<file path="src/rtl/rep_umul_array_if.sv">
// Bus bundle for rep_umul_array: weight load, window control, bitstreams and
// the count handshake. Master drives the block, slave is the block itself.
interface rep_umul_array_if #(
    parameter int BITWIDTH = 8,
    parameter int CHANNELS = 4,
    parameter int AW       = (CHANNELS > 1) ? $clog2(CHANNELS) : 1
) ();
    // Handshake: counts transfer on an edge where oValid && iReady; oValid stays
    // high and oCount stays stable until that edge, and oValid never waits on iReady.
    logic                               iLoadB;
    logic [AW-1:0]                      iBAddr;
    logic [BITWIDTH-1:0]                iB;
    logic                               iMode;
    logic                               iStart;
    logic                               iClr;
    logic [CHANNELS-1:0]                iA;
    logic [CHANNELS-1:0]                oB;
    logic [CHANNELS-1:0]                oMult;
    logic                               oBusy;
    logic                               oValid;
    logic                               iReady;
    logic [CHANNELS*(BITWIDTH+1)-1:0]   oCount;
    logic [1:0]                         oState;

    modport master (
        output iLoadB, iBAddr, iB, iMode, iStart, iClr, iA, iReady,
        input  oB, oMult, oBusy, oValid, oCount, oState
    );

    modport slave (
        input  iLoadB, iBAddr, iB, iMode, iStart, iClr, iA, iReady,
        output oB, oMult, oBusy, oValid, oCount, oState
    );
endinterface

</file>
<file path="src/rtl/rep_umul_array.sv">
// Multi-lane rate-coupled unary multiplier: per-lane van der Corput RNGs that
// advance on qualifying input bits, with a 2^BITWIDTH-cycle counting window.
module rep_umul_array #(
    parameter int BITWIDTH = 8,
    parameter int CHANNELS = 4,
    parameter int AW       = (CHANNELS > 1) ? $clog2(CHANNELS) : 1
) (
    input  logic            iClk,
    input  logic            iRst,
    rep_umul_array_if.slave bus
);
    typedef enum logic [1:0] {
        S_IDLE = 2'd0,
        S_RUN  = 2'd1,
        S_DONE = 2'd2
    } state_t;

    state_t                r_state;
    logic                  r_mode;
    logic                  r_busy;
    logic                  r_valid;
    logic [BITWIDTH-1:0]   r_win;
    logic [BITWIDTH-1:0]   r_bbuf  [CHANNELS];
    logic [BITWIDTH-1:0]   r_cnt0  [CHANNELS];
    logic [BITWIDTH-1:0]   r_cnt1  [CHANNELS];
    logic [BITWIDTH:0]     r_count [CHANNELS];

    logic [CHANNELS-1:0]   w_gt0;
    logic [CHANNELS-1:0]   w_gt1;
    logic [CHANNELS-1:0]   w_mult;
    logic [CHANNELS-1:0]   w_ob;

    function automatic logic [BITWIDTH-1:0] f_bitrev(input logic [BITWIDTH-1:0] x);
        logic [BITWIDTH-1:0] r;
        r = '0;
        for (int i = 0; i < BITWIDTH; i++) r[i] = x[BITWIDTH-1-i];
        return r;
    endfunction

    // rng1 serves A=1 bits in both modes; rng0 only serves A=0 bits in bipolar mode.
    always_comb begin
        w_gt0  = '0;
        w_gt1  = '0;
        w_mult = '0;
        w_ob   = '0;
        for (int n = 0; n < CHANNELS; n++) begin
            w_gt0[n] = r_bbuf[n] > f_bitrev(r_cnt0[n]);
            w_gt1[n] = r_bbuf[n] > f_bitrev(r_cnt1[n]);
            if (r_mode) begin
                w_mult[n] = bus.iA[n] ? w_gt1[n] : ~w_gt0[n];
                w_ob[n]   = bus.iA[n] ? w_gt1[n] : w_gt0[n];
            end else begin
                w_mult[n] = bus.iA[n] & w_gt1[n];
                w_ob[n]   = w_gt1[n];
            end
        end
    end

    always_ff @(posedge iClk) begin
        if (iRst) begin
            r_state <= S_IDLE;
            r_mode  <= 1'b0;
            r_busy  <= 1'b0;
            r_valid <= 1'b0;
            r_win   <= '0;
            for (int n = 0; n < CHANNELS; n++) begin
                r_bbuf[n]  <= '0;
                r_cnt0[n]  <= '0;
                r_cnt1[n]  <= '0;
                r_count[n] <= '0;
            end
        end else begin
            // RNGs keep running in every state so stream statistics span windows.
            for (int n = 0; n < CHANNELS; n++) begin
                if (bus.iClr) begin
                    r_cnt0[n] <= '0;
                    r_cnt1[n] <= '0;
                end else if (bus.iA[n]) begin
                    r_cnt1[n] <= r_cnt1[n] + 1'b1;
                end else if (r_mode) begin
                    r_cnt0[n] <= r_cnt0[n] + 1'b1;
                end
                if (bus.iLoadB && (r_state != S_RUN) && (bus.iBAddr == AW'(n)))
                    r_bbuf[n] <= bus.iB;
            end
            case (r_state)
                S_IDLE: begin
                    if (bus.iStart) begin
                        r_state <= S_RUN;
                        r_busy  <= 1'b1;
                        r_mode  <= bus.iMode;
                        r_win   <= '0;
                        for (int n = 0; n < CHANNELS; n++) r_count[n] <= '0;
                    end
                end
                S_RUN: begin
                    for (int n = 0; n < CHANNELS; n++)
                        r_count[n] <= r_count[n] + (BITWIDTH+1)'(w_mult[n]);
                    r_win <= r_win + 1'b1;
                    if (r_win == '1) begin
                        r_state <= S_DONE;
                        r_busy  <= 1'b0;
                        r_valid <= 1'b1;
                    end
                end
                S_DONE: begin
                    if (bus.iReady) begin
                        r_state <= S_IDLE;
                        r_valid <= 1'b0;
                    end
                end
                default: begin
                    r_state <= S_IDLE;
                    r_busy  <= 1'b0;
                    r_valid <= 1'b0;
                end
            endcase
        end
    end

    for (genvar g = 0; g < CHANNELS; g++) begin : g_count
        assign bus.oCount[g*(BITWIDTH+1) +: BITWIDTH+1] = r_count[g];
    end

    assign bus.oMult  = w_mult;
    assign bus.oB     = w_ob;
    assign bus.oBusy  = r_busy;
    assign bus.oValid = r_valid;
    assign bus.oState = r_state;
endmodule

</file>
<file path="src/flat_wrapper.sv">
// flat-port wrapper written by rule: the top's interface ports become plain ports
module rep_umul_array_flat 
#(
    parameter int BITWIDTH = 8,
    parameter int CHANNELS = 4,
    parameter int AW       = (CHANNELS > 1) ? $clog2(CHANNELS) : 1
)
  (iClk, iRst, bus_iLoadB, bus_iBAddr, bus_iB, bus_iMode, bus_iStart, bus_iClr, bus_iA, bus_iReady, bus_oB, bus_oMult, bus_oBusy, bus_oValid, bus_oCount, bus_oState);
  rep_umul_array_if #(.BITWIDTH(BITWIDTH), .CHANNELS(CHANNELS), .AW(AW)) bus_i ();
  input  logic iClk;
  input  logic iRst;
  input wire logic [$bits(bus_i.iLoadB)-1:0] bus_iLoadB;
  input wire logic [$bits(bus_i.iBAddr)-1:0] bus_iBAddr;
  input wire logic [$bits(bus_i.iB)-1:0] bus_iB;
  input wire logic [$bits(bus_i.iMode)-1:0] bus_iMode;
  input wire logic [$bits(bus_i.iStart)-1:0] bus_iStart;
  input wire logic [$bits(bus_i.iClr)-1:0] bus_iClr;
  input wire logic [$bits(bus_i.iA)-1:0] bus_iA;
  input wire logic [$bits(bus_i.iReady)-1:0] bus_iReady;
  output wire logic [$bits(bus_i.oB)-1:0] bus_oB;
  output wire logic [$bits(bus_i.oMult)-1:0] bus_oMult;
  output wire logic [$bits(bus_i.oBusy)-1:0] bus_oBusy;
  output wire logic [$bits(bus_i.oValid)-1:0] bus_oValid;
  output wire logic [$bits(bus_i.oCount)-1:0] bus_oCount;
  output wire logic [$bits(bus_i.oState)-1:0] bus_oState;
  assign bus_i.iLoadB = bus_iLoadB;
  assign bus_i.iBAddr = bus_iBAddr;
  assign bus_i.iB = bus_iB;
  assign bus_i.iMode = bus_iMode;
  assign bus_i.iStart = bus_iStart;
  assign bus_i.iClr = bus_iClr;
  assign bus_i.iA = bus_iA;
  assign bus_i.iReady = bus_iReady;
  assign bus_oB = bus_i.oB;
  assign bus_oMult = bus_i.oMult;
  assign bus_oBusy = bus_i.oBusy;
  assign bus_oValid = bus_i.oValid;
  assign bus_oCount = bus_i.oCount;
  assign bus_oState = bus_i.oState;
  rep_umul_array #(.BITWIDTH(BITWIDTH), .CHANNELS(CHANNELS), .AW(AW)) u_core (.iClk(iClk), .iRst(iRst), .bus(bus_i));
endmodule
</file>
<file path="config.mk">
export PLATFORM = ihp-sg13g2
export DESIGN_NAME = rep_umul_array_flat
export DESIGN_NICKNAME = d
export VERILOG_FILES = /design/src/rtl/rep_umul_array_if.sv /design/src/rtl/rep_umul_array.sv /design/src/flat_wrapper.sv
export SDC_FILE = /design/constraint.sdc
export NUM_CORES = 1
export LEC_CHECK = 0
export ABC_AREA = 0
export BUFFER_PORTS_ARGS = -buffer_cell sg13g2_buf_2
export CORE_ASPECT_RATIO = 0.6
export CORE_MARGIN = 20
export CORE_UTILIZATION = 35
export CTS_CLUSTER_SIZE = 7
export DETAILED_ROUTE_END_ITERATION = 8
export GPL_TIMING_DRIVEN = 0
export SLEW_MARGIN = 30
export SYNTH_ARGS = -nofsm -noshare
export SYNTH_HDL_FRONTEND = slang
export SYNTH_SLANG_ARGS = --single-unit
</file>
<file path="constraint.sdc">
create_clock -name iClk -period 1.6 [get_ports iClk]
set_input_delay 0.24 -clock iClk [delete_from_list [all_inputs] [get_ports iClk]]
set_output_delay 0.24 -clock iClk [all_outputs]
set_load 0.005 [all_outputs]
</file>
==> results_dict.tcl, run 1 <==
set metrics [dict create \
    fin_crit_ns 1.916 \
    maxCapViolations 0 \
    drv_fanout 1 \
    arrival_ns 1.68 \
    power.total_mw 9.971 \
    holdBufCountCts 0 \
    path_delay_family "compound AO/OA/AOI/OAI gates" \
    drv_slew 0 \
    io_pins 69 \
    rows 42 \
    cts_buffers 49 \
    first_global_vias 7614 \
    cts_max_path_buffers 3 \
    drt-total-wl_um 32630 \
    yosysSeqAreaShare_pct 45.53 \
    antenna_found_initial 0 \
    die_x_um 312.6 \
    p_leak_nw 1561 \
    maxSlewHeadroom_pct 85.36 \
    yosys.area.top_type "dfrbpq_1" \
    grt-ovfl-total 0 \
    fmax_ghz 0.5220 \
    critPathLaunchType "flip-flop" \
    violations "fanout limit, setup timing" \
    drt_iter0_markers 279 \
    htreeDepth 5 \
    worst_slack_ns -0.3159 \
    nets 1373 \
    setup_viol 32 \
    post-route-drc-count 0 \
    worstMarginPinSlew_ns 0.3671 \
    diodes 0 \
    grt_usage_pct 6.685 \
    nFillCells 2587 \
    grt_max_degree 17 \
    well_tap_count 0 \
    syn_area_um2 15600 \
    grt_pass1_wl_um 50060 \
    period_share_pct 119.7 \
    hp-class "input port to flip-flop" \
    start_util_pct 36.11 \
    ir_drop_v 0.008395 \
    path_common_cell "a221oi_1" \
    worstSetupPathType "flip-flop to primary output" \
    yosys_warnings 1 \
    critPathBufInv 2 \
    worstPathRequired_ns 1.36 \
    ys_ff_latch 145 \
    hpwl_um 24420 \
    via_count 7449 \
    dr.pass1.iters 4 \
    status "finished with violations" \
    synth_top_area_share_pct 45.53 \
    place.gp.congestion 0.4708 \
    end_kind "primary output" \
    area_growth_pct 28.04 \
    finalHoldViolCount 0 \
    slowest_delay_ns 0.24 \
    coreArea_um2 43210 \
    clk_pin_slew_ns 0.03 \
    avgSynthCellArea_um2 15.39 \
    viasPerCell 5.457 \
    yosys-top-cells-area "dfrbpq_1 46%, nor2_1 7.1%, xnor2_1 5.6%, mux2_1 4.1%, nand2_1 3.6%" \
    synth.distinct_cells 36 \
    io_buffers 63 \
    rsz0062_at_grt "true" \
    syn_inst 1014 \
    path_cells "nand2b_2 > a221oi_1 > a22oi_1 > a221oi_1 > o21ai_1 > buf_1 > and3_1 > a21oi_2 > buf_2" \
    drive_gt1_share_pct 17.80 \
    dieArea_um2 63620 \
    cp_slowest_cell "a221oi_1" \
    cts.sinks 145 \
    cp_max_fo 3 \
    antenna_left 0 \
    clock-root-buffer "buf_8" \
    wire_per_inst_um 23.91 \
    finalClockSkew_ns 0.006017 \
    pre_cts_slack_ns -0.4243 \
    die_y_um 203.5 \
    cts_tree "done" \
    power_density_nw_per_um2 499.1 \
    clk_latency_ns 0.37 \
]
layer usage:
layer	wire [um]	vias up	part of all wire (%)	track usage, %
Metal1	-	4054	-	-
Metal2	15910	3286	49	14.43
Metal3	16140	107	49	12.46
Metal4	574	2	1.8	0
Metal5	6	-	0.018	0
synthesized netlist by cell type:
| cell type | n |
|---|---|
| nand3_1 | 44 |
| a21oi_1 | 47 |
| nor2_1 | 153 |
| a21o_2 | 1 |
| buf_4 | 4 |
| or3_1 | 3 |
| nand2b_1 | 35 |
| and3_1 | 8 |
| a22oi_1 | 32 |
| nor2b_2 | 5 |
| nor3_2 | 1 |
| buf_2 | 10 |
| a221oi_1 | 17 |
| nand3b_1 | 5 |
| nand2b_2 | 1 |
| nor3_1 | 24 |
| a21o_1 | 19 |
| or4_1 | 4 |
| inv_1 | 69 |
| or2_1 | 3 |
| dfrbpq_1 | 145 |
| nand4_1 | 18 |
| buf_8 | 5 |
| nor4_1 | 6 |
| and4_1 | 4 |
| a21oi_2 | 2 |
| nand2_1 | 77 |
| nor4_2 | 3 |
| and2_1 | 16 |
| buf_1 | 46 |
| mux2_1 | 35 |
| nor2b_1 | 31 |
| tiehi | 1 |
| o21ai_1 | 47 |
| xnor2_1 | 60 |
| xor2_1 | 33 |
worst register-to-register path, delay by kind of cell, from the launching register on:
family | cells | stage delay (ns)
multiplexers | 1 | 0.17
XOR/XNOR | 1 | 0.12
flip-flops | 1 | 0.23
buffers and inverters | 2 | 0.25
AND/OR/NAND/NOR | 4 | 0.50
AO/OA/AOI/OAI | 3 | 0.32
logic make-up (layout without fill, tap and decap cells):
kind of cell	count (synthesis)	in the layout	share of synthesized area [%]
AND/OR/NAND/NOR	441	441	24.34
AO/OA/AOI/OAI	165	165	11.10
flip-flops	145	145	45.53
buffers and inverters	134	341	6.257
XOR/XNOR	93	93	8.653
multiplexers	35	35	4.071
other	1	145	0.04652
metrics by stage:
stage | hold slack, ns | cell area [um2] | util [%] | instances | setup TNS, ns
finish | 0.06642 | 19980 | 46.23 | 1365 | -2.678
global route | 0.05168 | 19980 | 46.23 | 1365 | -7.685
CTS | 0.03892 | 19570 | 45.29 | 1348 | -3.658
detailed placement | 0.3030 | 17410 | 40.30 | 1248 | -13.30
global placement | 0.3012 | 17220 | 39.85 | 1221 | -2.019
floorplan | 0.2899 | 16650 | - | 1158 | 0
sequential cells by signal, indices dropped and copies added, names as in the netlist:
register and count:
u_core.r_count 36, u_core.r_bbuf 32, u_core.r_cnt0 32, u_core.r_cnt1 32, u_core.r_win 8, u_core.bus.oState 2, u_core.bus.oBusy 1, u_core.bus.oValid 1
u_core.r_mode 1
layout by cell type, fill, tap and decap left out, drive strengths merged:
master and instances:
dfrbpq 145, a21o 20, nand2 77, and4 4, tiehi 145, buf 257, and3 8, or4 4
xnor2 60, nor3 25, or3 3, nand2b 36, inv 84, a21oi 49, o21ai 47, xor2 33
mux2 35, a221oi 17, and2 16, a22oi 32, nor2 153, nor2b 36, nand3b 5, nor4 9
nand3 44, nand4 18, or2 3
area by class of cell:
class	count	area, um2	area share (%)
Buffer	55	517.1	2.589
Clock buffer	49	1504	7.530
Clock inverter	15	81.65	0.4087
Inverter	69	386.5	1.935
Multi-Input combinational cell	734	7742	38.76
Sequential cell	145	7138	35.73
Tie cell	145	1052	5.268
Timing Repair Buffer	153	1555	7.784
repair_timing:
item                                    in CTS  in global routing
pin swaps                                   51                 50
cloned                                       0                  0
resized for setup                           70                 59
endpoints found under the setup margin      51                 53
setup buffers                               50                 32
report_power, final:
part	internal [mW]	switching [mW]
clock network	2.99	1.33
logic	0.270	0.361
registers	4.99	0.0312
final timing paths:
path	slack, ns	start	cells past startpoint	endpoint
max	-0.32	u_core.r_cnt0[1][7]	9	bus_oB[1]
min	0.07	bus_iMode	3	u_core.r_mode
max reg2reg	-0.11	u_core.r_cnt0[2][6]	11	u_core.r_count[2][6]
min reg2reg	0.31	u_core.bus.oValid	2	u_core.bus.oValid
(Power assumes the default switching activity.)
==> inputs of run 2 (changes only) <==
Clock period 1.6 ns to 2.2 ns, I/O delays scaled along.
==> run 2 against run 1 <==
  * Via count shrank 2.5%
  * Critical path type unchanged
  * Sequential share of layout area up 1.5 points
  * Utilization decreased by 2.1 points
  * Routed wire length shrank 4.0%
  * Sequential power decreased by 27%
  * Highest routed layer unchanged
  * Clock-buffer cell count is the same
  * The run ends with fanout limit unresolved
  * Register-to-register slack better by 0.27 ns
  * Total power decreased by 28%
  * Critical endpoint is now bus_oMult[1]
  * Hold slack better by 0.091 ns
  * Cell area down 4.6%
==> results_dict.tcl, run 2 (synthesis gave the netlist of run 1 again) <==
set metrics [dict create \
    status "finished with violations" \
    violations "fanout limit" \
    arrival_ns 1.74 \
    clk_pin_slew_ns 0.02 \
    start_util_pct 36.11 \
    cts_tree "done" \
    hpwl_um 24420 \
    reg2reg_slack_ns 0.16 \
    cts.sinks 145 \
    antenna_left 0 \
    holdPathEnd "u_core.r_mode" \
    cp_max_fo 5 \
    cts_buffers 49 \
    wire_per_inst_um 23.75 \
    diodes 0 \
    largest_register "u_core.r_count" \
    clock-root-buffer "buf_8" \
    nFillCells 2611 \
    dp_cells 1248 \
    io_buffers 63 \
    period_share_pct 94.03 \
    ir_drop_v 0.008563 \
    r2r_start "u_core.bus.oState[1]" \
    dieArea_um2 63620 \
    ff2ff_path_depth 11 \
    drv_fanout 1 \
    drive_gt1_share_pct 11.14 \
    drv_slew 0 \
    first_global_vias 7465 \
    power_frac_seq_pct 50.8 \
    grt_pass1_wl_um 48540 \
    hold_ws_ns 0.1576 \
    place.gp.congestion 0.4708 \
    htreeDepth 5 \
    drt_iter0_markers 235 \
    io_pins 69 \
    r2r_end "u_core.r_count[0][1]" \
    antenna_found_initial 0 \
    maxSlewHeadroom_pct 83.14 \
    end_kind "primary output" \
    finalNonFillerCells 1319 \
    mostFrequentLayoutCell "nor2_1" \
    drt-total-wl_um 31330 \
    p_leak_nw 1606 \
    swShare_pct 17.19 \
    post-route-drc-count 0 \
    fin_crit_ns 2.069 \
    wl_metal3_um 15720 \
    layout_common_cells "153 x nor2_1, 145 x dfrbpq_1, 145 x tiehi, 84 x inv_1, 79 x buf_1" \
    worstPathRequired_ns 1.87 \
    die_x_um 312.6 \
    nets 1327 \
    rows 42 \
    dr.pass1.iters 4 \
    metal4_wirelength_um 557 \
    power.share.combinational_pct 5.3 \
    well_tap_count 0 \
    maxCapViolations 0 \
    power.total_mw 7.175 \
    worstHoldStart "bus_iMode" \
    critPathLaunchType "flip-flop" \
    cts_max_path_buffers 3 \
    p_sw_mw 1.234 \
    finalClockSkew_ns 0.006129 \
    hp-class "input port to flip-flop" \
    fmax_ghz 0.4834 \
    worstMarginPinSlew_ns 0.4228 \
    setup_viol 0 \
    viasPerCell 5.507 \
    hold_depth 3 \
    internal_power_mw 5.940 \
    largest_reg_flops 36 \
    clkPwrFrac_pct 43.9 \
    area_growth_pct 22.18 \
    grt_usage_pct 6.488 \
    die_y_um 203.5 \
    grt_max_degree 17 \
    clk_latency_ns 0.37 \
    grt-ovfl-total 0 \
    finalHoldViolCount 0 \
    worstSetupPathType "flip-flop to primary output" \
    coreArea_um2 43210 \
    via_count 7264 \
    power_density_nw_per_um2 376.4 \
    metal2Wirelength_um 15010 \
]
==> run 2: cell types whose count changed in the layout (fill, tap and decap cells not counted), moves of 11 or more <==
cell / before / now
a21oi_1: 31 / 46
a21oi_2: 18 / 3
buf_1: 94 / 79
buf_2: 85 / 74
dfrbpq_1: 126 / 145
dfrbpq_2: 19 / 0
==> run 2: routing by layer <==
| layer | global-route usage [%] | share of wire [%] |
|---|---|---|
| Metal5 | 0 | 0.12 |
| Metal2 | 13.78 | 48 |
| Metal3 | 12.27 | 50 |
| Metal4 | 0 | 1.8 |
==> run 2: what timing repair did <==
| action | in CTS | in global routing |
|---|---|---|
| hold buffers | 0 | 0 |
| setup endpoints to repair | 0 | 4 |
| setup buffers | 0 | 7 |
| resized for setup | 0 | 2 |
==> run 2: power groups by stage <==
stage,clock network [mW],logic [mW],registers [mW]
final,3.15,0.383,3.65
after global routing,3.31,0.430,3.65
after CTS,3.18,0.378,3.64
after detailed placement,0,0.376,3.67
after global placement,0,0.356,3.67
after floorplan,0,0.236,3.67
==> run 2: through the flow <==
stage / TNS, ns / area [um2] / util (%) / worst slack (ns)
floorplan: 0 / 16650 / - / 0.6282
global placement: 0 / 17220 / 39.85 / 0.3644
detailed placement: 0 / 17410 / 40.30 / 0.1757
CTS: 0 / 19000 / 43.97 / 0.02331
global route: -0.01847 / 19060 / 44.12 / -0.006954
finish: 0 / 19060 / 44.12 / 0.1314
==> run 2: worst max-delay path by stage <==
stage                               startpoint                   end  slack, ns  cells after the start
after floorplan                      bus_iA[3]  u_core.r_count[3][1]       0.63                     11
after global placement    u_core.bus.oState[1]  u_core.r_count[2][6]       0.36                      9
after detailed placement  u_core.bus.oState[1]  u_core.r_count[0][1]       0.18                     11
after CTS                  u_core.r_bbuf[1][0]          bus_oMult[1]       0.02                      9
after global routing             u_core.r_mode             bus_oB[3]     -0.007                      9
final                      u_core.r_bbuf[1][0]          bus_oMult[1]       0.13                      9
==> run 2: layout make-up <==
| class | instances | area [um2] | share of cell area, % |
|---|---|---|---|
| multi-input cells | 734 | 7524 | 39.47 |
| flip-flops and latches | 145 | 7103 | 37.26 |
| clock buffers | 49 | 1504 | 7.891 |
| tie cells | 145 | 1052 | 5.521 |
| repair buffers | 97 | 820.1 | 4.302 |
| plain buffers | 65 | 600.6 | 3.151 |
| inverters | 69 | 375.6 | 1.970 |
| clock inverters | 15 | 81.65 | 0.4283 |
==> run 2: worst max-delay path, stage by stage, from the launching register on <==
cell and delay, ns:
dfrbpq_1 0.21, nand2b_1 0.14, a221oi_1 0.20, a21oi_2 0.12, a221oi_1 0.22, o21ai_1 0.11, nand3_1 0.08, buf_2 0.12
nand2_2 0.08, buf_2 0.10
==> inputs of run 3 (changes only) <==
Settings changed: CTS_BUF_LIST set to sg13g2_buf_4 sg13g2_buf_8.
==> run 3 against run 2 <==
  * Sequential power about the same
  * Register-to-register slack improved by 0.11 ns
  * Utilization is 0.83 points lower
  * Routed wire length fell by 0.32%
  * Cell count shrank 0.15%
  * The flow still finishes with violations (fanout limit)
  * Highest routed layer unchanged
  * Maximum frequency rose by 2.1%
  * Sequential share of layout area up 0.71 points
==> results_dict.tcl, run 3 (synthesis gave the netlist of run 1 again) <==
set metrics [dict create \
    multi_input_area_um2 7528 \
    hold_depth 3 \
    worst_slack_ns 0.1733 \
    largest_register "u_core.r_count" \
    finalClockSkew_ns 0.01087 \
    diodes 0 \
    nFillCells 2656 \
    io_buffers 63 \
    via_count 7253 \
    layout_common_cells "153 x nor2_1, 145 x dfrbpq_1, 145 x tiehi, 84 x inv_1, 76 x buf_1" \
    grt_pass1_wl_um 48290 \
    wire_per_inst_um 23.71 \
    grt_max_degree 17 \
    ir_drop_v 0.008390 \
    fin_crit_ns 2.027 \
    drt-total-wl_um 31230 \
    worstPathRequired_ns 1.87 \
    cts_max_path_buffers 3 \
    cts_tree "done" \
    violations "fanout limit" \
    start_util_pct 36.11 \
    clock-root-buffer "buf_8" \
    nets 1325 \
    clk_pin_slew_ns 0.03 \
    maxCapViolations 0 \
    area_growth_pct 19.89 \
    fmax_ghz 0.4934 \
    rows 42 \
    antenna_found_initial 0 \
    drt_iter0_markers 250 \
    r2r_end "u_core.r_count[2][5]" \
    arrival_ns 1.70 \
    r2r_start "u_core.bus.oState[1]" \
    mostFrequentLayoutCell "nor2_1" \
    drv_slew 0 \
    period_share_pct 92.12 \
    finalNonFillerCells 1317 \
    grt_usage_pct 6.461 \
    dp_cells 1248 \
    grt-ovfl-total 0 \
    critPathLaunchType "flip-flop" \
    seq_area_um2 7103 \
    die_x_um 312.6 \
    hp-class "input port to flip-flop" \
    worstHoldStart "bus_iMode" \
    post-route-drc-count 0 \
    place.gp.congestion 0.4708 \
    pre_cts_slack_ns 0.1757 \
    setup_tns_ns 0 \
    dr.pass1.iters 4 \
    first_global_vias 7448 \
    ff2ff_path_depth 10 \
    rsz0062_at_grt "false" \
    power_density_nw_per_um2 350.1 \
    holdPathEnd "u_core.r_mode" \
    finalHoldViolCount 0 \
    hold_ws_ns 0.2138 \
    drive_gt1_share_pct 11.31 \
    io_pins 69 \
    largest_reg_flops 36 \
    clk_latency_ns 0.31 \
    worstSetupPathType "flip-flop to primary output" \
    viasPerCell 5.507 \
    worstMarginPinSlew_ns 0.3990 \
    maxSlewHeadroom_pct 84.09 \
    setup_viol 0 \
    status "finished with violations" \
    hpwl_um 24420 \
    cts_buffers 49 \
    end_kind "primary output" \
    antenna_left 0 \
    htreeDepth 5 \
    power.total_mw 6.549 \
    cts.sinks 145 \
    dieArea_um2 63620 \
    drv_fanout 1 \
    reg2reg_slack_ns 0.27 \
    die_y_um 203.5 \
    coreArea_um2 43210 \
    cp_max_fo 5 \
    well_tap_count 0 \
    p_leak_nw 1613 \
]
run 3: cell count changes in the layout (fill, tap and decap cells not counted), sizes merged:
cell	delta
buf	-2
run 3: through the flow:
stage          util [%]  instance area [um2]
6_report          43.29                18700
2_1_floorplan         -                16650
4_1_cts           43.17                18650
3_5_place_dp      40.30                17410
5_1_grt           43.29                18700
3_3_place_gp      39.85                17220
run 3: what timing repair did:
item | CTS | global route
resized for setup | 0 | 4
endpoints found under the setup margin | 0 | 6
setup buffers | 0 | 5
hold buffers | 0 | 0
run 3: metal layers:
| layer | global-route usage [%] | wire (um) | up-vias |
|---|---|---|---|
| Metal1 | - | - | 3960 |
| Metal2 | 13.89 | 14960 | 3177 |
| Metal3 | 12.08 | 15680 | 114 |
| Metal4 | 0 | 578 | 2 |
| Metal5 | 0 | 6 | - |
run 3: worst max-delay path by stage:
stage | from | end | depth (start not counted)
floorplan | bus_iA[3] | u_core.r_count[3][1] | 11
global placement | u_core.bus.oState[1] | u_core.r_count[2][6] | 9
detailed placement | u_core.bus.oState[1] | u_core.r_count[0][1] | 11
CTS | u_core.r_bbuf[1][0] | bus_oMult[1] | 9
global route | u_core.r_bbuf[1][0] | bus_oMult[1] | 9
finish | u_core.r_bbuf[1][0] | bus_oMult[1] | 9
run 3: power breakdown:
group | switching, mW | internal (mW)
registers | 0.0218 | 3.62
logic | 0.240 | 0.142
clock network | 0.872 | 1.65
run 3: layout make-up:
| class | instances | share of cell area, % |
|---|---|---|
| clock buffer | 49 | 6.179 |
| multi-input combinational | 734 | 40.25 |
| buffer | 65 | 3.211 |
| timing repair buffer | 95 | 4.317 |
| clock inverter | 15 | 0.4365 |
| inverter | 69 | 2.008 |
| tie | 145 | 5.626 |
| sequential | 145 | 37.98 |
run 3: worst max-delay path: stages (launching register included):
cell and delay [ns]:
dfrbpq_1 0.21, nand2b_1 0.12, a221oi_1 0.20, a21oi_2 0.12, a221oi_1 0.22, o21ai_1 0.12
nand3_1 0.09, buf_2 0.12, nand2_2 0.08, buf_2 0.10
